`src/rtl/generador_ventana_pkg.sv`:
```
// Shared constants and FSM encoding for the cross-shaped window generator.
package generador_ventana_pkg;
  localparam int PIX_W     = 8;
  localparam int ANCHO_DEF = 8;
  localparam int ALTO_DEF  = 8;

  typedef enum logic [1:0] {
    LLENADO   = 2'd0,
    CORRIENDO = 2'd1,
    VACIADO   = 2'd2
  } estado_t;
endpackage

```
`src/rtl/generador_ventana_linea_retardo.sv`:
```
// Shift-enabled pixel delay line; entry 0 holds the newest pixel.
module linea_retardo
  import generador_ventana_pkg::*;
#(
  parameter int LARGO = 2*ANCHO_DEF+1
) (
  input  logic                         clk,
  input  logic                         rst,
  input  logic                         en,
  input  logic [PIX_W-1:0]             din,
  output logic [LARGO-1:0][PIX_W-1:0]  taps
);
  logic [LARGO-1:0][PIX_W-1:0] r_linea;

  always_ff @(posedge clk) begin
    if (rst) begin
      r_linea <= '0;
    end else if (en) begin
      r_linea <= {r_linea[LARGO-2:0], din};
    end
  end

  assign taps = r_linea;
endmodule

```
`src/rtl/generador_ventana.sv`:
```
// Streams raster pixels into a 2-row delay line and emits zero-padded cross windows.
//   state     | meaning
//   LLENADO   | priming the delay line with the first row, no windows
//   CORRIENDO | one window per accepted pixel
//   VACIADO   | input stalled, zeros shifted in to emit the last row
module generador_ventana
  import generador_ventana_pkg::*;
#(
  parameter int ANCHO = ANCHO_DEF,
  parameter int ALTO  = ALTO_DEF
) (
  input  logic             clk,
  input  logic             rst,
  input  logic [PIX_W-1:0] pix_in,
  input  logic             pix_valid,
  output logic             pix_ready,
  output logic [PIX_W-1:0] A,
  output logic [PIX_W-1:0] B,
  output logic [PIX_W-1:0] C,
  output logic [PIX_W-1:0] D,
  output logic [PIX_W-1:0] E,
  output logic             win_valid,
  output logic             fin_cuadro
);
  localparam int LARGO  = 2*ANCHO+1;
  localparam int COL_W  = $clog2(ANCHO);
  localparam int FILA_W = $clog2(ALTO);
  localparam logic [COL_W-1:0]  COL_ULT  = COL_W'(ANCHO-1);
  localparam logic [FILA_W-1:0] FILA_ULT = FILA_W'(ALTO-1);
  localparam logic [FILA_W-1:0] FILA_PEN = FILA_W'(ALTO-2);

  estado_t                     r_estado, w_estado_sig;
  logic [COL_W-1:0]            r_col, r_cnt_llenado;
  logic [FILA_W-1:0]           r_fila;
  logic                        w_acepta, w_desplaza, w_emite, w_ultimo;
  logic [PIX_W-1:0]            w_din;
  logic [LARGO-1:0][PIX_W-1:0] w_taps;
  logic                        w_unused_taps;

  linea_retardo #(.LARGO(LARGO)) u_linea (
    .clk  (clk),
    .rst  (rst),
    .en   (w_desplaza),
    .din  (w_din),
    .taps (w_taps)
  );

  // Only the cross taps feed the window; the rest of the line is pure storage.
  assign w_unused_taps = ^w_taps;

  always_ff @(posedge clk) begin
    if (rst) r_estado <= LLENADO;
    else     r_estado <= w_estado_sig;
  end

  always_comb begin
    w_estado_sig = r_estado;
    pix_ready    = 1'b1;
    w_acepta     = 1'b0;
    w_desplaza   = 1'b0;
    w_emite      = 1'b0;
    w_ultimo     = 1'b0;
    w_din        = pix_in;
    case (r_estado)
      LLENADO: begin
        w_acepta   = pix_valid;
        w_desplaza = pix_valid;
        if (pix_valid && r_cnt_llenado == '0) w_estado_sig = CORRIENDO;
      end
      CORRIENDO: begin
        w_acepta   = pix_valid;
        w_desplaza = pix_valid;
        w_emite    = pix_valid;
        if (pix_valid && r_fila == FILA_PEN && r_col == COL_ULT) w_estado_sig = VACIADO;
      end
      VACIADO: begin
        pix_ready  = 1'b0;
        w_din      = '0;
        w_desplaza = 1'b1;
        w_emite    = 1'b1;
        w_ultimo   = (r_col == COL_ULT);
        if (r_col == COL_ULT) w_estado_sig = LLENADO;
      end
      default: w_estado_sig = LLENADO;
    endcase
  end

  // Taps are read one entry below their post-shift position so the registered
  // window reflects the line as it stands after this edge's shift.
  always_ff @(posedge clk) begin
    if (rst) begin
      A             <= '0;
      B             <= '0;
      C             <= '0;
      D             <= '0;
      E             <= '0;
      win_valid     <= 1'b0;
      fin_cuadro    <= 1'b0;
      r_fila        <= '0;
      r_col         <= '0;
      r_cnt_llenado <= COL_ULT;
    end else begin
      win_valid  <= w_emite;
      fin_cuadro <= w_ultimo;
      if (r_estado == LLENADO && w_acepta) begin
        r_cnt_llenado <= (r_cnt_llenado == '0) ? COL_ULT : r_cnt_llenado - COL_W'(1);
      end
      if (w_emite) begin
        A <= w_taps[ANCHO-1];
        B <= (r_fila == '0)       ? '0 : w_taps[2*ANCHO-1];
        C <= (r_fila == FILA_ULT) ? '0 : w_din;
        D <= (r_col == '0)        ? '0 : w_taps[ANCHO];
        E <= (r_col == COL_ULT)   ? '0 : w_taps[ANCHO-2];
        if (r_col == COL_ULT) begin
          r_col  <= '0;
          r_fila <= w_ultimo ? '0 : r_fila + FILA_W'(1);
        end else begin
          r_col <= r_col + COL_W'(1);
        end
      end
    end
  end
endmodule

```
`config.mk`:
```
export PLATFORM = ihp-sg13g2
export DESIGN_NAME = generador_ventana
export DESIGN_NICKNAME = d
export VERILOG_FILES = /design/src/rtl/generador_ventana_pkg.sv /design/src/rtl/generador_ventana_linea_retardo.sv /design/src/rtl/generador_ventana.sv
export SDC_FILE = /design/constraint.sdc
export NUM_CORES = 1
export LEC_CHECK = 0
export ABC_CLOCK_PERIOD_IN_PS = 1540
export BUFFER_PORTS_ARGS = -buffer_cell sg13g2_buf_2
export CAP_MARGIN = 20
export CORE_UTILIZATION = 40
export DETAILED_ROUTE_END_ITERATION = 8
export GPL_ROUTABILITY_DRIVEN = 0
export HOLD_SLACK_MARGIN = 0.03
export PLACE_DENSITY_LB_ADDON = 0.1
export SYNTH_ARGS = -nofsm -noshare
export SYNTH_HDL_FRONTEND = slang
export SYNTH_HIERARCHICAL = 1
export SYNTH_SLANG_ARGS = --single-unit
```
`constraint.sdc`:
```
create_clock -name clk -period 1.54 [get_ports clk]
set_input_delay 0.462 -clock clk [delete_from_list [all_inputs] [get_ports clk]]
set_output_delay 0.462 -clock clk [all_outputs]
set_load 0.01 [all_outputs]
```
==> run metrics, run 1 <==
Seq pwr share 56.4%; share of cells above drive strength 1 ~27%; # DRC 0; switching power 1.70 mW; Post-Syn Area per Cell just under 20 um^2; Layout area overhead 19.7%; Hold Vio Cnt, Final 0; Routed Metal2 length 13.8 mm; Max Cap Viol 0; crit path time final 1.38 ns; Clk pwr share 40.4%; core box area 39,100 um^2; Initial DRC Count between 150 and 200; Final ANT Viol Nets 0; placed instance area 17,400 um^2; first-pass GRT wire length 39.1 mm; final worst path period share around nine tenths; peak supply drop 8010 uV; Total GRT Usage just over 6%; Pre-Repair DR Iteration Count 4; die area 54,800 um^2; H-tree levels 5; max-fanout violation count 1; Rows 52; Ports 54; DR WL Metal3 10.2 mm; antenna diode instance count 0; switch share 15.0%; status complete, but fails checks; Max clock buf depth 3; top layer in use Metal4; routed vias 5,791; RSZ-0062 raised after global routing no; Final setup viols 0; Placed Instances 1,093; crit end category output pin; Post-Syn Area 15,900 um^2; Final Non-Filler Cells 1,155; Critical Path Start Type flop; Clock transition at path regs 0.03 ns; failing checks fanout limit; fmax 0.722 GHz; fill count 2,291; Critical Path AT 0.92 ns; skew final between 0.02 and 0.025 ns; Slew headroom between 80% and 90%; Port Buffers 53; critical path fanouts, max 8; chip height 234 um; Cells after Synth 824; worst hold path class flop to flop; wire per inst between 20 and 25 um; initial core utilization 40.6%; number of global-route vias before repair 6,242; clk sinks 181; Synthesis Warnings 4; setup_tns 0 ns; Root Driver buf_8; multi-input logic area approximately 5600 um^2; # hold bufs at CTS 0; Comb pwr share 3.2%; DP HPWL 17.9 mm; design area about 19,000 um^2; Final nets 1,157; Worst-Margin Slew 0.378 ns; TritonCTS clock tree built; Vias/cell 5.01; Tot Pwr approximately 11 mW; PD cells 598 nW/um^2; worst skew pair latency 0.38 ns; worst setup path category flop to output pin; Cell Int Power around 9.7 mW; Remaining Overflow, GRT 0; Routed WL 24.1 mm; tapcell count 0; hold_ws 0.287 ns; largest net degree at the start of global routing 17; initial antenna violation count 0; TritonCTS Buffers 49; leak pwr 1350 nW; width of the chip 234 um; WP data required between 1 and 1.5 ns; Slew Limit Fails 0; WL Metal4 47 um; Reg area 8870 um^2
[routing by layer]
metal	global-route usage (%)	vias to the layer above
Metal5	0	-
Metal4	0	0
Metal3	9.43	15
Metal2	15.4	2460
Metal1	-	3316
[power by group through the flow]
stage | sequential (mW) | clock [mW] | combinational, mW
5_1_grt | 6.41 | 4.91 | 0.407
3_3_place_gp | 6.46 | 0 | 0.363
6_report | 6.41 | 4.58 | 0.366
2_1_floorplan | 6.46 | 0 | 0.338
3_5_place_dp | 6.47 | 0 | 0.363
4_1_cts | 6.41 | 4.69 | 0.364
[through the flow]
| step | setup WS (ns) | util [%] |
|---|---|---|
| 6_report | 0.156 | 48.6 |
| 5_1_grt | 0.0194 | 48.6 |
| 4_1_cts | 0.0111 | 48.6 |
| 3_5_place_dp | 0.0208 | 44.5 |
| 3_3_place_gp | 0.103 | 44.5 |
| 2_1_floorplan | 0.372 | - |
[path summary, 6_finish.rpt]
kind / end / cells after the start / slack [ns] / startpoint
setup / recovery: pix_ready / 3 / 0.16 / r_estado[0]$_SDFFE_PP0P_
hold / removal: u_linea/taps[49]$_SDFFE_PP0P_ / 2 / 0.29 / u_linea/taps[41]$_SDFFE_PP0P_
setup reg to reg: u_linea/taps[111]$_SDFFE_PP0P_ / 8 / 0.27 / r_estado[0]$_SDFFE_PP0P_
hold reg to reg: u_linea/taps[49]$_SDFFE_PP0P_ / 2 / 0.29 / u_linea/taps[41]$_SDFFE_PP0P_
[cell type report]
cell class / instances / share of cell area (%)
Sequential cell: 181 / 46.7
Clock inverter: 11 / 0.315
Timing Repair Buffer: 159 / 8.40
Clock buffer: 49 / 7.92
Inverter: 6 / 0.172
Multi-Input combinational cell: 568 / 29.5
Tie cell: 181 / 6.92
[worst max-delay path, stage by stage, from the launching register on]
cell and delay, ns:
dfrbpq_2 0.21, nand2b_2 0.13, buf_1 0.10, buf_2 0.09
[state kept, by name, summed over array words and instances (netlist names)]
signal	cells
A	8
B	8
C	8
D	8
E	8
fin_cuadro	1
r_cnt_llenado	3
r_col	3
r_estado	2
r_fila	3
u_linea/taps	128
win_valid	1
[cell usage in the layout (no fill, tap or decap), types with 4 or more instances in the layout]
cell type,n
dfrbpq_1,180
nand2_1,101
a21oi_2,80
buf_2,79
buf_8,49
inv_1,17
buf_4,5
and2_1,9
nor2_1,6
tiehi,181
nand3_1,35
nand2_2,81
or3_1,4
a21oi_1,96
buf_1,59
buf_16,16
nand2b_1,132
[repair_timing]
action                                  4_1_cts  5_1_grt
gates resized for setup                       0        1
setup buffers                                 0        2
endpoints found under the setup margin        0        1
No activity file was read; power rests on OpenSTA's default activity.
==> inputs of run 2 (changes only) <==
==> constraint.sdc (replaced) <==
create_clock -name clk -period 1.54 [get_ports clk]
set_input_delay 0.077 -clock clk [delete_from_list [all_inputs] [get_ports clk]]
set_output_delay 0.077 -clock clk [all_outputs]
set_load 0.01 [all_outputs]
==> run metrics, run 2 (synthesis results as in run 1) <==
hold_ws 0.0679 ns; Critical Path, Cell by Cell nand2b_2 > nand2_1 > buf_8 > buf_8 > buf_1 > buf_1 > nand2b_1 > a21oi_1; Layout area overhead 19.2%; most frequent cells in the layout dfrbpq_1 (181), tiehi (181), nand2b_1 (132); Critical Path Start Type flop; Crit-path slowest cell dfrbpq_1; Initial DRC Count 217; Slew headroom approximately 85%; worst setup path category flop to flop; Placed Instances ~1,100; reg2reg start r_estado[0]$_SDFFE_PP0P_; crit-path leading delay family buffers and inverters; Port Buffers 53; RSZ-0062 raised after global routing no; crit-path max cell delay ~0.26 ns; max FFs per register 128; Hold Vio Cnt, Final 0; clk sinks approximately 180; Max Cap Viol 0; largest net degree at the start of global routing 17; Critical Path AT 1.64 ns; Total GRT Usage 6.22%; Rows 52; setup_tns 0 ns; initial core utilization 40.6%; reg-to-reg slack, setup between 0.1 and 0.15 ns; Final nets 1,164; Pre-Repair DR Iteration Count 4; worst hold path class input port to flop; TritonCTS clock tree built; peak supply drop roughly 23,000 uV; initial antenna violation count 0; fmax 0.709 GHz; Routed WL approximately 25 mm; CP bufs+invs 4; final worst path period share 91.5%; share of cells above drive strength 1 about a quarter; crit end category flop; Final setup viols 0; cell depth of the worst flop-to-flop path 8; die area 54,800 um^2; Vias/cell 5.14; width of the chip 234 um; skew final 0.0150 ns; Worst-Margin Slew 0.367 ns; core box area 39,100 um^2; DP HPWL 18.2 mm; postcts setup bufs 0; Final Non-Filler Cells approximately 1,200; # DRC 0; fill count 2,305; tapcell count 0; Clock transition at path regs 0.03 ns; leak pwr 1350 nW; number of global-route vias before repair 6,323; wire per inst 21.3 um; critical path fanouts, max 8; antenna diode instance count 0; Root Driver buf_8; TritonCTS Buffers 49; Slew Limit Fails 0; CP Launch Point r_estado[0]$_SDFFE_PP0P_; reg2reg end u_linea/taps[95]$_SDFFE_PP0P_; chip height 234 um; max-fanout violation count 1; Final ANT Viol Nets 0; failing checks fanout limit; CP endpoint u_linea/taps[95]$_SDFFE_PP0P_; crit path time final 1.41 ns; H-tree levels 5; cell count along the critical path 8; WP data required 1.77 ns; worst skew pair latency 0.38 ns; status complete, but fails checks; first-pass GRT wire length 40.2 mm; PD cells 601 nW/um^2; Remaining Overflow, GRT 0; Max clock buf depth 3; routed vias 5,974; Ports 54
## run 2: power breakdown
part,internal (mW),switching (mW)
clock network,3.10,1.49
registers,6.39,0.0136
logic,0.142,0.212
total,9.64,1.72
## run 2: what timing repair did
action,4_1_cts,5_1_grt
resized for setup,0,1
hold buffers,9,0
setup endpoints to repair,0,3
hold endpoints to repair,17,0
## run 2: routing by layer
| layer | global-route usage, % | routed length, um | vias to the layer above |
|---|---|---|---|
| Metal3 | 9.90 | 10500 | 42 |
| Metal1 | - | - | 3349 |
| Metal4 | 0 | 223 | 0 |
| Metal5 | 0 | 0 | - |
| Metal2 | 15.5 | 14000 | 2583 |
## run 2: worst min-delay path, cell delays in order
cell and delay (ns):
buf_2 0.08, nand4_1 0.08, nor3_1 0.07, a22oi_1 0.07, nor2_1 0.03
## run 2: how the worst min path moves through the flow
stage / from / end / slack, ns / cells after the start
after CTS: pix_valid / r_estado[1]$_SDFFE_PP0P_ / 0.05 / 5
after global placement: u_linea/taps[5]$_SDFFE_PP0P_ / u_linea/taps[13]$_SDFFE_PP0P_ / 0.28 / 2
final: pix_valid / r_estado[1]$_SDFFE_PP0P_ / 0.07 / 5
after global routing: pix_valid / r_cnt_llenado[0]$_SDFFE_PP1P_ / 0.05 / 4
after floorplan: fin_cuadro$_SDFF_PP0_ / fin_cuadro / 0.24 / 0
after detailed placement: u_linea/taps[5]$_SDFFE_PP0P_ / u_linea/taps[13]$_SDFFE_PP0P_ / 0.29 / 2
## run 2: area by class of cell
cell class	count	area [um^2]	share of cell area [%]
clock buffer	49	1500	7.96
clock inverter	11	59.9	0.317
inverter	6	32.7	0.173
multi-input combinational	568	5610	29.7
sequential	181	8870	46.9
tie	181	1310	6.95
timing repair buffer	166	1510	8.00
## run 2: through the flow
stage | util, % | setup slack, ns | power [mW] | instance area, um^2
3_3_place_gp | 44.0 | 0.305 | 6.80 | 17200
6_report | 48.4 | 0.131 | 11.4 | 18900
2_1_floorplan | - | 0.432 | 6.80 | 17100
3_5_place_dp | 44.0 | 0.136 | 6.80 | 17200
5_1_grt | 48.4 | 0.00108 | 11.7 | 18900
4_1_cts | 48.4 | 0.102 | 11.5 | 18900
